[src/rtl/regfile_dump_reader.sv]
// Streams a contiguous, wrapping index range of a register file out through a
// single combinational read port and a 2-entry registered valid/ready buffer.
module regfile_dump_reader #(
  parameter int width = 32,
  parameter int n     = 5,
  parameter int size  = 32
) (
  input  logic             clk,
  input  logic             rst_n,
  input  logic             start,
  input  logic [n-1:0]     base,
  input  logic [n:0]       count,
  output logic             busy,
  output logic             done,
  output logic [n-1:0]     readReq,
  input  logic [width-1:0] readResp,
  output logic             outValid,
  input  logic             outReady,
  output logic [width-1:0] outData,
  output logic [n-1:0]     outIndex
);

  typedef enum logic [1:0] {IDLE, RUN, DRAIN} state_t;

  localparam logic [n-1:0] LAST_IDX = n'(size - 1);

  state_t           state_q, state_d;
  logic [n-1:0]     cur_q, cur_d;
  logic [n:0]       rem_q, rem_d;
  logic             done_q, done_d;

  logic [width-1:0] fifo_data_q [2];
  logic [n-1:0]     fifo_idx_q  [2];
  logic             wr_ptr_q, rd_ptr_q;
  logic [1:0]       occ_q, occ_d;
  logic             push, pop;

  assign outValid = (occ_q != 2'd0);
  assign pop      = outValid && outReady;
  assign outData  = fifo_data_q[rd_ptr_q];
  assign outIndex = fifo_idx_q[rd_ptr_q];
  assign readReq  = cur_q;
  assign busy     = (state_q != IDLE);
  assign done     = done_q;

  always_comb begin
    state_d = state_q;
    cur_d   = cur_q;
    rem_d   = rem_q;
    done_d  = 1'b0;
    push    = 1'b0;
    unique case (state_q)
      IDLE: begin
        if (start) begin
          if (count == '0) begin
            done_d = 1'b1;
          end else begin
            state_d = RUN;
            cur_d   = base;
            rem_d   = count;
          end
        end
      end
      RUN: begin
        // A full buffer still accepts a word when its head leaves this cycle.
        push = (occ_q != 2'd2) || pop;
        if (push) begin
          cur_d = (cur_q == LAST_IDX) ? '0 : cur_q + 1'b1;
          rem_d = rem_q - 1'b1;
          if (rem_q == (n+1)'(1)) begin
            state_d = DRAIN;
          end
        end
      end
      DRAIN: begin
        if (occ_q == 2'd0) begin
          state_d = IDLE;
          done_d  = 1'b1;
        end
      end
      default: state_d = IDLE;
    endcase
  end

  always_comb begin
    occ_d = occ_q;
    if (push && !pop) begin
      occ_d = occ_q + 2'd1;
    end else if (pop && !push) begin
      occ_d = occ_q - 2'd1;
    end
  end

  always_ff @(posedge clk or negedge rst_n) begin
    if (!rst_n) begin
      state_q <= IDLE;
      cur_q   <= '0;
      rem_q   <= '0;
      done_q  <= 1'b0;
    end else begin
      state_q <= state_d;
      cur_q   <= cur_d;
      rem_q   <= rem_d;
      done_q  <= done_d;
    end
  end

  always_ff @(posedge clk or negedge rst_n) begin
    if (!rst_n) begin
      wr_ptr_q <= 1'b0;
      rd_ptr_q <= 1'b0;
      occ_q    <= 2'd0;
      for (int i = 0; i < 2; i++) begin
        fifo_data_q[i] <= '0;
        fifo_idx_q[i]  <= '0;
      end
    end else begin
      if (push) begin
        fifo_data_q[wr_ptr_q] <= readResp;
        fifo_idx_q[wr_ptr_q]  <= cur_q;
        wr_ptr_q              <= ~wr_ptr_q;
      end
      if (pop) begin
        rd_ptr_q <= ~rd_ptr_q;
      end
      occ_q <= occ_d;
    end
  end

endmodule

[config.mk]
export PLATFORM = ihp-sg13g2
export DESIGN_NAME = regfile_dump_reader
export DESIGN_NICKNAME = d
export VERILOG_FILES = /design/src/rtl/regfile_dump_reader.sv
export SDC_FILE = /design/constraint.sdc
export NUM_CORES = 1
export LEC_CHECK = 0
export BUFFER_PORTS_ARGS = -buffer_cell sg13g2_buf_2
export CAP_MARGIN = 15
export CORE_UTILIZATION = 55
export DETAILED_ROUTE_END_ITERATION = 8
export HOLD_SLACK_MARGIN = 0.03
export PLACE_DENSITY = 0.82
export RECOVER_POWER = 25
export REMOVE_ABC_BUFFERS = 1
export SLEW_MARGIN = 20
export SYNTH_ARGS = -nofsm -noshare
export SYNTH_HDL_FRONTEND = slang
export SYNTH_SLANG_ARGS = --single-unit
export TNS_END_PERCENT = 5
[constraint.sdc]
create_clock -name clk -period 1.4 [get_ports clk]
set_input_delay 0.28 -clock clk [delete_from_list [all_inputs] [get_ports clk]]
set_output_delay 0.28 -clock clk [all_outputs]
set_load 0.005 [all_outputs]
# Word level (Yosys, flattened, before mapping)
# Index checks and enable logic that the tools add are counted.
# W data, S select, Z words.
[op_classes] n_reduce_logical=16 muxes=34 addsub=4 n_bitwise=4 magnitude_cmp=3 eq_ne=10
[ops] operator="$mux W32" count=4
[ops] operator="$bwmux W64" count=1
[ops] operator="$mux W5" count=8
[ops] operator="$demux W32 S1" count=1
[ops] operator="$mux W6" count=3
[ops] operator="$mux W2" count=7
[ops] operator="$ne A2 B2 Y1 const B" count=6
[ops] operator="$pmux W6 S2" count=1
[ops] operator="$bwmux W10" count=1
[ops] operator="$pmux W5 S2" count=1
[ops] operator="$reduce_bool A2 Y1" count=4
[ops] operator="$eq A6 B1 Y1 const B" count=1
[ops] operator="$logic_not A6 Y1" count=1
[ops] operator="$pmux W2 S3" count=1
[ops] operator="$sub A6 B1 Y6 const B" count=1
[ops] operator="$add A5 B1 Y5 const B" count=1
[ops] operator="$demux W5 S1" count=1
[ops] operator="$eq A5 B5 Y1 const B" count=1
[ops] operator="$reduce_and A5 Y1" count=1
[ops] operator="$ge A2 B2 Y1 const B" count=2
[ops] operator="$logic_and A1 B1 Y1" count=4
[ops] operator="$logic_not A2 Y1" count=2
[ops] operator="$mux W1" count=4
[ops] operator="$not A1 Y2" count=2
[ops] operator="10 further kinds" count=12
[totals] input_bits=47 register_bits=92 out_inout_bits=45 word_cells=82

# Logic depth before layout (Yosys ltp)
[logic_depth] depth_word=8 ltp_mapped=8 ltp_nobuf=5

# Worst setup path after synthesis
# Ideal clock, no wire load.
[synth_timing] path_kind="input to register" start="input port count[4]" end="register rem_q[0]" arrival_ns=0.936 required_ns=1.281 n_path_buf=2 setup_slack_ns=0.345 stages=6 setup_time_ns=0.119 cell_sequence="nor4_2 > a21o_1 > o21ai_1 > buf_2 > buf_4 > a21o_1"
[synth_via] elab_chain_cells=3
[synth_lines] item="start, declared" line="12" text="input logic [n:0] count,"
[synth_lines] item="$logic_not A6 Y1" line="55" text="if (count == '0) begin"
[synth_lines] item="$ne A2 B2 Y1 (no source line)"
[synth_lines] item="$reduce_and A4 Y1 (no source line)"
[synth_lines] item="end signal, assigned" line="103" text="rem_q <= rem_d;"
[synth_lines] item="end, declared" line="29" text="logic [n:0] rem_q, rem_d;"
# No other way between the ends.
# A chain may end at the register's enable or synchronous reset.

# Worst setup path after layout
[layout_timing] start="register rd_ptr_q" end="output port outIndex[3]"
[layout_via] elab_chain_cells=4
[layout_lines] item="start, declared" line="34" text="logic wr_ptr_q, rd_ptr_q;"
[layout_lines] item="start signal, assigned" line="124" text="rd_ptr_q <= ~rd_ptr_q;"
[layout_lines] item="$not A1 Y2 (not written as such)" line="41" text="assign outIndex = fifo_idx_q[rd_ptr_q];"
[layout_lines] item="$mux W5 (not written as such) (3 in a row)" line="41"
[layout_lines] item="end, declared" line="20" text="output logic [n-1:0] outIndex"
# No other way between the ends. The select of a mux whose other input is x is not followed.

==> flow_summary.yaml <==
worst_setup_path:
  cp-startpoint: "rd_ptr_q$_DFFE_PN0P_"
  critPathMaxFanout: 6
  timing.critical_path.mode_cell: "buf_2"
  crit_arrival_ns: 1.06
  cp_data_required_time_ns: 1.12
  path_cells: "buf_4 > buf_2 > mux2_1 > buf_2"
  crit_path_start_kind: "flip-flop"
  crit_type: "reg2out"
  worstRegToRegCells: 6
  crit_path_end_kind: "primary output"
  cp_slowest_stage_delay_ns: 0.21
  slowest_stage: "dfrbpq_2"
  r2r_slack_ns: 0.11
  rr_startpoint: "occ_q[1]$_DFFE_PN0P_"
sta:
  setup_tns_ns: 0
  finalSetupViolCount: 0
  relSlewSlack_pct: 90.3
  drv_fanout: 1
  tightest_slew_ns: 0.244
  rsz0062_at_grt: "yes"
  period_share_pct: 96.0
  fmax_mhz: 744
  fin_skew_ns: 0.00502
  hold_viol: 0
  drv_slew: 0
  layout_min_cycle_time_ns: 1.34
  finalWorstSetupSlack_ns: 0.0565
layout:
  area_growth_pct: 16.8
  diodes: 0
  num-nets-final: 508
  post_route_cells_drive_above_1_share_pct: 27.4
  final_util_pct: 65.8
  fillers: 638
status:
  violations: "max-fanout violations"
  outcome: "complete, but fails checks"
die:
  die_height_microns: 154
  core_area_sq_um: 13900
  die_w_microns: 154
  ioPinCount: 92
  rows: 31
  die_area_sq_um: 23800
  taps: 0
  start_util_pct: 56.3
run:
  drv_cap: 0
synth:
  ys_seq_area_share_pct: 57.6
  yosysTopAreaCell: "dfrbpq_1"
  synthTopCellsByCount: "mux2_1 (112), dfrbpq_1 (92), o21ai_1 (23)"
  syn_area_sq_um: 7820
  ys_warn_count: 1
  yosys.area.top_type_share_pct: 57.6
  synth.distinct_cells: 28
  synth_most_common_cell: "mux2_1"
  netlist_instances: 322
  synthTopCellsByArea: "dfrbpq_1 (58%), mux2_1 (26%), o21ai_1 (2.7%)"
  ys.flop_type: "dfrbpq_1"
  syn_area_per_cell_sq_um: 24.3
  ys_seq_elements: 92
place:
  hpwl_microns: 10600
  place.gp.congestion: 0.523
  port_buffers: 91
  post-place-ws_ns: 0.0829
routing:
  drc: 0
  firstDrtPassIters: 4
  metal2_length_microns: 7250
  post_drt_via_cell_ratio: 6.16
  wire_per_inst_microns: 29.1
  wl_metal4_microns: 308
  metal3_wirelength_microns: 5940
  drtIter0Drc: 126
  num_vias: 2851
  ant_nets: 0
  routed_wl_microns: 13500
min_path:
  whs_path_depth: 2
  worstHoldPathType: "in2reg"
  hold_start: "readResp[2]"
clock_network:
  numCtsBuffers: 17
  post_cts.repair.setup_buffers: 0
  clk_path_buf_depth: 2
  clock_latency_ns: 0.34
  cts-root-buf: "buf_4"
  htree_levels: 4
  cts_tree: "done"
  clock_sinks: 92
  cts_resized: 3
  postCtsHoldBufs: 0
  clk_pin_slew_ns: 0.03
global_routing:
  grtUsageTotal_pct: 7.93
  antenna_found_initial: 0
  grt_max_degree: 17
  grt_pass1_wl_microns: 21300
  grt_pass1_vias: 3189
  grt_overflow: 0
pwr:
  power_leakage_nw: 368
  power-per-cell-area_nw_per_um2: 1240
  peakVddDrop_v: 0.0126
sequential cells by signal (all words and copies together) (netlist names):
register / cells
fifo_data_q: 64
fifo_idx_q: 10
rem_q: 6
readReq: 5
occ_q: 2
state_q: 2
done: 1
rd_ptr_q: 1
wr_ptr_q: 1
area by class of cell:
| class | instances | area [sq um] | share of cell area (%) |
|---|---|---|---|
| inverter | 9 | 49.0 | 0.536 |
| multi-input combinational | 203 | 2880 | 31.6 |
| clock buffer | 17 | 392 | 4.29 |
| timing repair buffer | 138 | 1280 | 14.0 |
| sequential | 92 | 4510 | 49.3 |
| clock inverter | 4 | 21.8 | 0.238 |
worst max-delay path: cells and delay by family (launching register included):
kind / cells / cell delay (ns)
flip-flops: 1 / 0.21
buffers and inverters: 3 / 0.35
multiplexers: 1 / 0.18
metal layers:
metal	GRT usage [%]	part of all wire [%]	vias up
Metal5	0	0	-
Metal3	12.4	44	62
Metal1	-	-	1501
Metal2	20.2	54	1288
Metal4	0	2.3	0
worst paths after layout:
path,to
min in group asynchronous,readReq[2]$_DFFE_PN0P_
max,outIndex[3]
min,fifo_data_q[2]$_DFFE_PN0P_
max reg2reg,fifo_data_q[10]$_DFFE_PN0P_
min reg2reg,fifo_idx_q[2]$_DFFE_PN0P_
max in group asynchronous,fifo_data_q[29]$_DFFE_PN0P_
cell families (layout without fill, tap and decap cells):
kind of cell | after synthesis | in the layout | share of synthesized area (%)
buf+inv | 27 | 168 | 5.54
xor+xnor | 2 | 2 | 0.371
mux | 112 | 112 | 26.0
simple gates | 49 | 49 | 5.54
compound gates | 40 | 40 | 4.96
flops | 92 | 92 | 57.6
placed cells by master (no fill, tap or decap), types with 3 or more instances in the layout:
cell and count:
mux2_1 112, buf_2 98, dfrbpq_1 91, buf_1 32, o21ai_1 23, buf_8 21
inv_1 13, nand2_1 11, nor2_1 10, a21oi_1 10, nor3_1 6, or2_1 4
nand3_1 4, and2_1 4, buf_4 4, a21o_1 3
metrics by stage:
step | power [mW] | cells | hold WS [ns] | cell area, sq um
6_report | 11.4 | 463 | 0.139 | 9140
5_1_grt | 12.0 | 463 | 0.102 | 9140
4_1_cts | 11.5 | 463 | 0.130 | 9120
3_5_place_dp | 9.90 | 442 | 0.276 | 8700
3_3_place_gp | 9.76 | 442 | 0.274 | 8700
2_1_floorplan | 8.34 | 304 | 0.263 | 7440
where the power goes:
| group | switching, mW | internal (mW) |
|---|---|---|
| sequential | 0.508 | 5.36 |
| clock | 0.631 | 0.871 |
| combinational | 1.51 | 2.49 |
| total | 2.65 | 8.72 |
Note: power is estimated with default switching activity, not from simulation.
